==> config.mk <==
export PLATFORM = asap7
export DESIGN_NAME = apb_slave_cmd_rsp
export DESIGN_NICKNAME = d
export VERILOG_FILES = /design/src/rtl/apb_slave_pkg.sv /design/src/rtl/apb_slave_cmd_rsp.sv
export SDC_FILE = /design/constraint.sdc
export NUM_CORES = 1
export LEC_CHECK = 0
export BUFFER_PORTS_ARGS = -buffer_cell BUFx4_ASAP7_75t_R
export CORE_MARGIN = 1
export CORE_UTILIZATION = 50
export CORNER = WC
export DETAILED_ROUTE_END_ITERATION = 8
export GPL_TIMING_DRIVEN = 0
export PLACE_DENSITY = 0.79
export SETUP_SLACK_MARGIN = 40.0
export SYNTH_ARGS = -nofsm -noshare
export SYNTH_HDL_FRONTEND = slang
export SYNTH_SLANG_ARGS = --single-unit
==> constraint.sdc <==
# times in ps, capacitances in fF
create_clock -name pclk -period 950 [get_ports pclk]
set_clock_uncertainty 15 [all_clocks]
set_input_delay 47.5 -clock pclk [delete_from_list [all_inputs] [get_ports pclk]]
set_output_delay 47.5 -clock pclk [all_outputs]
set_load 3 [all_outputs]
==> src/rtl/apb_slave_pkg.sv <==
// Shared types for the APB command/response completer.
//   apb_slv_state_t  : transfer FSM encoding
//   TIMEOUT_DISABLED : TIMEOUT_CYCLES value that turns the response timeout off
package apb_slave_pkg;

    typedef enum logic [1:0] {
        IDLE     = 2'd0,
        CMD      = 2'd1,
        WAIT_RSP = 2'd2,
        DONE     = 2'd3
    } apb_slv_state_t;

    localparam int TIMEOUT_DISABLED = 0;

endpackage

==> src/rtl/apb_slave_cmd_rsp.sv <==
// APB completer that forwards each transfer to a backend as a valid/ready
// command and completes the APB access once the backend responds.
// A response timeout completes the access with PSLVERR and arms a drop of
// the late response, so a hung backend cannot stall the bus forever.
//
// Ports:
//   pclk, presetn        clock, async active-low reset
//   s_apb_*              APB completer port (setup/access, pready/prdata/pslverr)
//   cmd_valid/cmd_ready  command handshake; cmd_* hold the captured transfer
//   rsp_valid/rsp_ready  response handshake; rsp_prdata/rsp_pslverr payload
module apb_slave_cmd_rsp
    import apb_slave_pkg::*;
#(
    parameter int ADDR_WIDTH     = 32,
    parameter int DATA_WIDTH     = 32,
    parameter int STRB_WIDTH     = DATA_WIDTH / 8,
    parameter int TIMEOUT_CYCLES = 64
) (
    input  logic                  pclk,
    input  logic                  presetn,

    input  logic                  s_apb_psel,
    input  logic                  s_apb_penable,
    input  logic                  s_apb_pwrite,
    input  logic [2:0]            s_apb_pprot,
    input  logic [ADDR_WIDTH-1:0] s_apb_paddr,
    input  logic [DATA_WIDTH-1:0] s_apb_pwdata,
    input  logic [STRB_WIDTH-1:0] s_apb_pstrb,
    output logic                  s_apb_pready,
    output logic [DATA_WIDTH-1:0] s_apb_prdata,
    output logic                  s_apb_pslverr,

    output logic                  cmd_valid,
    input  logic                  cmd_ready,
    output logic                  cmd_pwrite,
    output logic [ADDR_WIDTH-1:0] cmd_paddr,
    output logic [DATA_WIDTH-1:0] cmd_pwdata,
    output logic [STRB_WIDTH-1:0] cmd_pstrb,
    output logic [2:0]            cmd_pprot,

    input  logic                  rsp_valid,
    output logic                  rsp_ready,
    input  logic [DATA_WIDTH-1:0] rsp_prdata,
    input  logic                  rsp_pslverr
);

    // Counter keeps at least one bit so a disabled timeout still elaborates.
    localparam bit TO_EN = (TIMEOUT_CYCLES != TIMEOUT_DISABLED);
    localparam int TW    = TO_EN ? $clog2(TIMEOUT_CYCLES + 1) : 1;
    localparam logic [TW-1:0] TO_LAST = TO_EN ? TW'(TIMEOUT_CYCLES - 1) : '0;

    apb_slv_state_t        state;
    logic                  drop_pending;
    logic [TW-1:0]         to_cnt;

    logic                  pready_q;
    logic [DATA_WIDTH-1:0] prdata_q;
    logic                  pslverr_q;

    logic                  setup;
    logic                  cmd_hs;
    logic                  timed_out;

    always_comb begin
        setup     = s_apb_psel && !s_apb_penable;
        // Commands are held back while a timed-out response is still owed.
        cmd_valid = (state == CMD) && !drop_pending;
        rsp_ready = (state == WAIT_RSP) || drop_pending;
        cmd_hs    = cmd_valid && cmd_ready;
        timed_out = TO_EN && (to_cnt == TO_LAST);
    end

    always_ff @(posedge pclk or negedge presetn) begin
        if (!presetn) begin
            state        <= IDLE;
            drop_pending <= 1'b0;
            to_cnt       <= '0;
            cmd_pwrite   <= 1'b0;
            cmd_paddr    <= '0;
            cmd_pwdata   <= '0;
            cmd_pstrb    <= '0;
            cmd_pprot    <= '0;
            pready_q     <= 1'b0;
            prdata_q     <= '0;
            pslverr_q    <= 1'b0;
        end else begin
            // The stale response of a timed-out transfer is swallowed here.
            // drop_pending is never set while in WAIT_RSP, so this cannot
            // steal a live response.
            if (drop_pending && rsp_valid)
                drop_pending <= 1'b0;

            case (state)
                IDLE: begin
                    if (setup) begin
                        cmd_pwrite <= s_apb_pwrite;
                        cmd_paddr  <= s_apb_paddr;
                        cmd_pwdata <= s_apb_pwdata;
                        cmd_pstrb  <= s_apb_pstrb;
                        cmd_pprot  <= s_apb_pprot;
                        state      <= CMD;
                    end
                end
                CMD: begin
                    if (cmd_hs) begin
                        to_cnt <= '0;
                        state  <= WAIT_RSP;
                    end
                end
                WAIT_RSP: begin
                    // A response arriving on the timeout cycle still wins.
                    if (rsp_valid) begin
                        prdata_q  <= cmd_pwrite ? '0 : rsp_prdata;
                        pslverr_q <= rsp_pslverr;
                        pready_q  <= 1'b1;
                        state     <= DONE;
                    end else if (timed_out) begin
                        prdata_q     <= '0;
                        pslverr_q    <= 1'b1;
                        pready_q     <= 1'b1;
                        drop_pending <= 1'b1;
                        state        <= DONE;
                    end else begin
                        to_cnt <= to_cnt + TW'(1);
                    end
                end
                DONE: begin
                    pready_q  <= 1'b0;
                    prdata_q  <= '0;
                    pslverr_q <= 1'b0;
                    state     <= IDLE;
                end
                default: state <= IDLE;
            endcase
        end
    end

    assign s_apb_pready  = pready_q;
    assign s_apb_prdata  = prdata_q;
    assign s_apb_pslverr = pslverr_q;

`ifndef SYNTHESIS
    // Requester must keep psel up until pready; the FSM finishes regardless.
    a_psel_held: assert property (
        @(posedge pclk) disable iff (!presetn)
        (state == CMD || state == WAIT_RSP) |-> s_apb_psel
    );
`endif

endmodule

# Word-level counts from Yosys, hierarchy flattened
# Cells that the tools add are included.
# classes
n_bitwise	0
magnitude_cmp	0
add_sub_neg	1
eq_ne	9
n_mul	0
div_mod_pow	0
n_shift	0
reduce_logical	14
mux	22
# ops
operator	n
$mux 32	3
$pmux 32 s2	1
$mux 7	3
$pmux 7 s2	1
$mux 2	4
$ne 2x2->1 const B	4
$pmux 2 s4	1
$add 7x1->7 const B	1
$eq 7x6->1 const B	1
$mux 1	7
$eq 2x2->1 const B	2
$logic_and 1x1->1	4
$pmux 1 s2	2
$reduce_and 2->1	2
$reduce_and 4->1	1
$reduce_bool 2->1	2
$ne 3x3->1 const B	1
$reduce_and 3->1	1
$eq 2x1->1 const B	1
$logic_not 1->1	2
$logic_not 2->1	1
$logic_or 1x1->1	1
# totals
output_inout_bits	108
rom_bits	0
mem_bits_rw	0
n_memories	0
inputBits	111
latchBits	0
word_cells	57
register_bits	116

# Logic depth before layout (Yosys ltp)
# logic_depth
word_depth	5
mapped_depth	7
mapped_depth_nobuf	4

# Worst setup path after synthesis
# OpenSTA, ideal clock, no wires.
# synth_timing
path_type	register to register
start	register to_cnt[2]
end	register state[0]
path_stages_with_launch	6
setup_time_ps	33.0
t_required_ps	902.0
period_less_slack_ps	473.0
arrival_time_ps	425.0
path_buffers	1
setup_slack_ps	477.0
cell_sequence	DFFASRHQNx1 > OR5x1 > OR5x2 > NAND2x2 > AO32x1 > BUFx3
# synth_between
elab_chain_len	3
# synth_rtl
item	line	source
from (decl)	apb_slave_cmd_rsp.sv:54	logic [TW-1:0] to_cnt;
from (signal assigned)	apb_slave_cmd_rsp.sv:124	to_cnt <= to_cnt + TW'(1);
$eq 7x6->1	apb_slave_cmd_rsp.sv:70	timed_out = TO_EN && (to_cnt == TO_LAST);
$ne 3x3->1 (no line)	-	
$reduce_and 3->1 (no line)	-	
to (signal assigned)	apb_slave_cmd_rsp.sv:75	state <= IDLE;
to (signal assigned)	apb_slave_cmd_rsp.sv:101	state <= CMD;
to (signal assigned)	apb_slave_cmd_rsp.sv:107	state <= WAIT_RSP;
to (decl)	apb_slave_cmd_rsp.sv:52	apb_slv_state_t state;
# No other way between the ends.
# A chain may end at the register's enable or synchronous reset.

# Worst setup path in the final report
# layout_timing
start	register to_cnt[1]
end	register state[0]
# The elaborated chain is that of the path after synthesis.

==> flow_metrics.py <==
metrics = {
    "timing": {
        "hold_violations": 0,
        "slew_headroom_pct": 32.94,
        "hold_ws_ps": 5.215,
        "slew_violations": 0,
        "max_freq_ghz": 1.978,
        "min_period_ps": 505.5,
        "fin_crit_sh_pct": 53.21,
        "tightest_slew_ps": 214.6,
        "rsz0062_at_grt": "no",
        "setup_violations": 0,
        "setup_tns_ps": 0,
    },
    "hold_path": {
        "min-delay-path-class": "in2reg",
    },
    "layout": {
        "ff_latch_area_um2": 43.97,
        "final_cell_mix": "BUFx2 (249), BUFx4 (218), DFFASRHQNx1 (116), TIEHIx1 (116), INVx1 (114)",
        "multi_input_area_um2": 22.00,
        "nFillCells": 564,
        "fin_cells": 1167,
        "final_nets": 1176,
        "syn_to_final_growth_pct": 65.62,
        "layout_commonest_cell": "BUFx2",
        "diodes": 0,
        "drive_gt1_share_pct": 48.56,
    },
    "critical_path": {
        "crit_path_end_kind": "register",
        "crit_fanout": 7,
        "cp-start-kind": "register",
        "worstSetupPathType": "reg2reg",
        "cp.required_ps": 1022,
        "cp.arrival_ps": 578,
    },
    "drt": {
        "wl_m2_um": 669,
        "vias_per_cell": 5.977,
        "ant_nets": 0,
        "drt_iter0_drc": 124,
        "m3WireLength_um": 1104,
        "route.detailed.drc": 0,
        "wirelength_um": 2151,
        "vias": 6975,
        "wl_per_cell_um": 1.843,
        "drtPass1Iterations": 4,
        "wl_m4_um": 277,
    },
    "die": {
        "floorplan.initialDensity_pct": 50.97,
        "die_h_um": 14.32,
        "dieWidth_um": 14.32,
        "die_area_um2": 205.1,
        "core_um2": 148.9,
        "io_pins": 219,
        "rows": 45,
    },
    "cts": {
        "postCtsSetupBuffers": 0,
        "cts_hold_buf": 186,
        "root_buffer": "BUFx4",
        "cts_resized": 0,
        "clk_pin_slew_ps": 20,
        "cts_buffers": 17,
        "cts_max_level": 4,
        "cts_buffer_depth": 2,
        "clock_latency_ps": 122,
        "tritoncts": "built",
        "clkSinkCount": 116,
    },
    "grt": {
        "grt_util_m4_pct": 5.239,
        "grt_use_m3_pct": 27.89,
        "grt_max_degree": 51,
        "use_m2_pct": 26.20,
        "first_global_vias": 6911,
        "grt.busiest_layer": "M3",
        "grt-ovfl-total": 0,
        "grt_pass1_wl_um": 3438,
        "grt_usage_pct": 13.05,
    },
    "synthesis": {
        "synthXorXnorAreaFrac_pct": 0,
        "synthArstFlopShare_pct": 100.0,
        "syn-instance-count": 520,
        "synth_comb_area_leader": "compound AO/OA/AOI/OAI gates",
        "synth-simple-area-share_pct": 11.89,
        "synth_fa_ha_area_share_pct": 0,
        "synth-compound-area-share_pct": 17.09,
        "synth_cell_type_count": 32,
        "syn_area_per_cell_um2": 0.1460,
        "ys.flop_type": "DFFASRHQNx1",
        "synth_seq_cells": 116,
        "ys_seq_area_share_pct": 57.92,
        "syn_area_um2": 75.92,
        "yosysWarnings": 1,
    },
    "power": {
        "power_uw": 674.0,
        "ir_worst_vdd_mv": 1.585,
        "p_per_area_mw_per_mm2": 5360,
        "p_leak_uw": 1.392,
    },
    "outcome": {
        "status": "finished, final reports clean",
    },
    "placed_design": {
        "dp_hpwl_um": 1418,
        "dpl.cell_count": 945,
        "port_buffers": 218,
        "place_congestion": 0.5659,
    },
    "run": {
        "max-cap-violations": 0,
    },
}
[stage by stage]
step                setup slack [ps]  instance area [µm²]  utilization (%)
global route                   434.7                125.7            84.42
global placement               453.8                105.8            71.05
CTS                            448.1                125.4            84.18
detailed placement             452.2                106.6            71.57
floorplan                      477.0                80.95                -
finish                         444.5                125.7            84.42
[synth_stat cells (2+ instances only)]
cell type | instances | area [µm²]
DFFASRHQNx1 | 116 | 43.97
OR2x2 | 4 | 0.3499
AND2x2 | 3 | 0.2624
AND3x1 | 2 | 0.1750
NAND2x1 | 6 | 0.5249
AOI21x1 | 3 | 0.3499
INVx1 | 114 | 4.986
OAI21x1 | 4 | 0.4666
BUFx8 | 2 | 0.3499
OR3x1 | 3 | 0.2624
OAI22x1 | 4 | 0.5832
AOI22x1 | 3 | 0.4374
AO32x1 | 33 | 3.849
BUFx2 | 57 | 4.155
AND4x1 | 2 | 0.2041
AO21x1 | 73 | 6.386
OA211x2 | 5 | 0.5832
NOR2x1 | 72 | 6.299
[path summary, 6_finish.rpt]
| check | from | to | slack [ps] | depth (start not counted) |
|---|---|---|---|---|
| worst max-delay path | to_cnt[1]$_DFFE_PN0P_ | state[0]$_DFFE_PN0P_ | 444 | 6 |
| worst min-delay path | cmd_ready | state[0]$_DFFE_PN0P_ | 5 | 5 |
| worst max register to register | to_cnt[1]$_DFFE_PN0P_ | state[0]$_DFFE_PN0P_ | 444 | 6 |
| worst min register to register | s_apb_pslverr$_DFFE_PN0P_ | s_apb_pslverr$_DFFE_PN0P_ | 70 | 1 |
| max in group asynchronous | presetn | cmd_paddr[17]$_DFFE_PN0P_ | 800 | 5 |
| min in group asynchronous | presetn | cmd_pstrb[2]$_DFFE_PN0P_ | 7 | 5 |
[registers in the layout, summed over array words and instances (netlist names)]
name / flops
cmd_paddr: 32
cmd_pprot: 3
cmd_pstrb: 4
cmd_pwdata: 32
cmd_pwrite: 1
drop_pending: 1
s_apb_prdata: 32
s_apb_pready: 1
s_apb_pslverr: 1
state: 2
to_cnt: 7
[power by group]
group | total (µW) | internal [µW] | switching, µW
combinational | 333 | 174 | 158
sequential | 214 | 181 | 32.8
clock | 127 | 82.1 | 45.0
[cell type report]
class | instances | area share, %
inverters | 115 | 4.012
clock inverters | 6 | 0.3711
repair buffers | 411 | 29.38
multi-input cells | 226 | 17.50
tie cells | 116 | 4.035
clock buffers | 25 | 3.780
plain buffers | 62 | 3.861
flip-flops and latches | 116 | 34.97
well taps | 90 | 2.087
[per-layer routing]
layer	vias to the layer above	part of all wire, %
M7	-	0
M3	627	51
M2	3627	31
M1	2591	-
M4	130	13
M5	0	4.6
M6	0	0
[critical path, stage by stage (launching register included)]
cell         delay [ps]
DFFASRHQNx1          92
BUFx6f               39
OR5x1                87
OR5x2               115
NAND2x2              51
AO32x1               46
BUFx3                25
[kinds of logic after synthesis]
| logic type | after synthesis |
|---|---|
| AOI/OAI and AO/OA | 127 |
| buffers and inverters | 177 |
| DFF | 116 |
| other | 1 |
| and+or+nand+nor | 99 |
No activity file was read; power rests on OpenSTA's default activity.
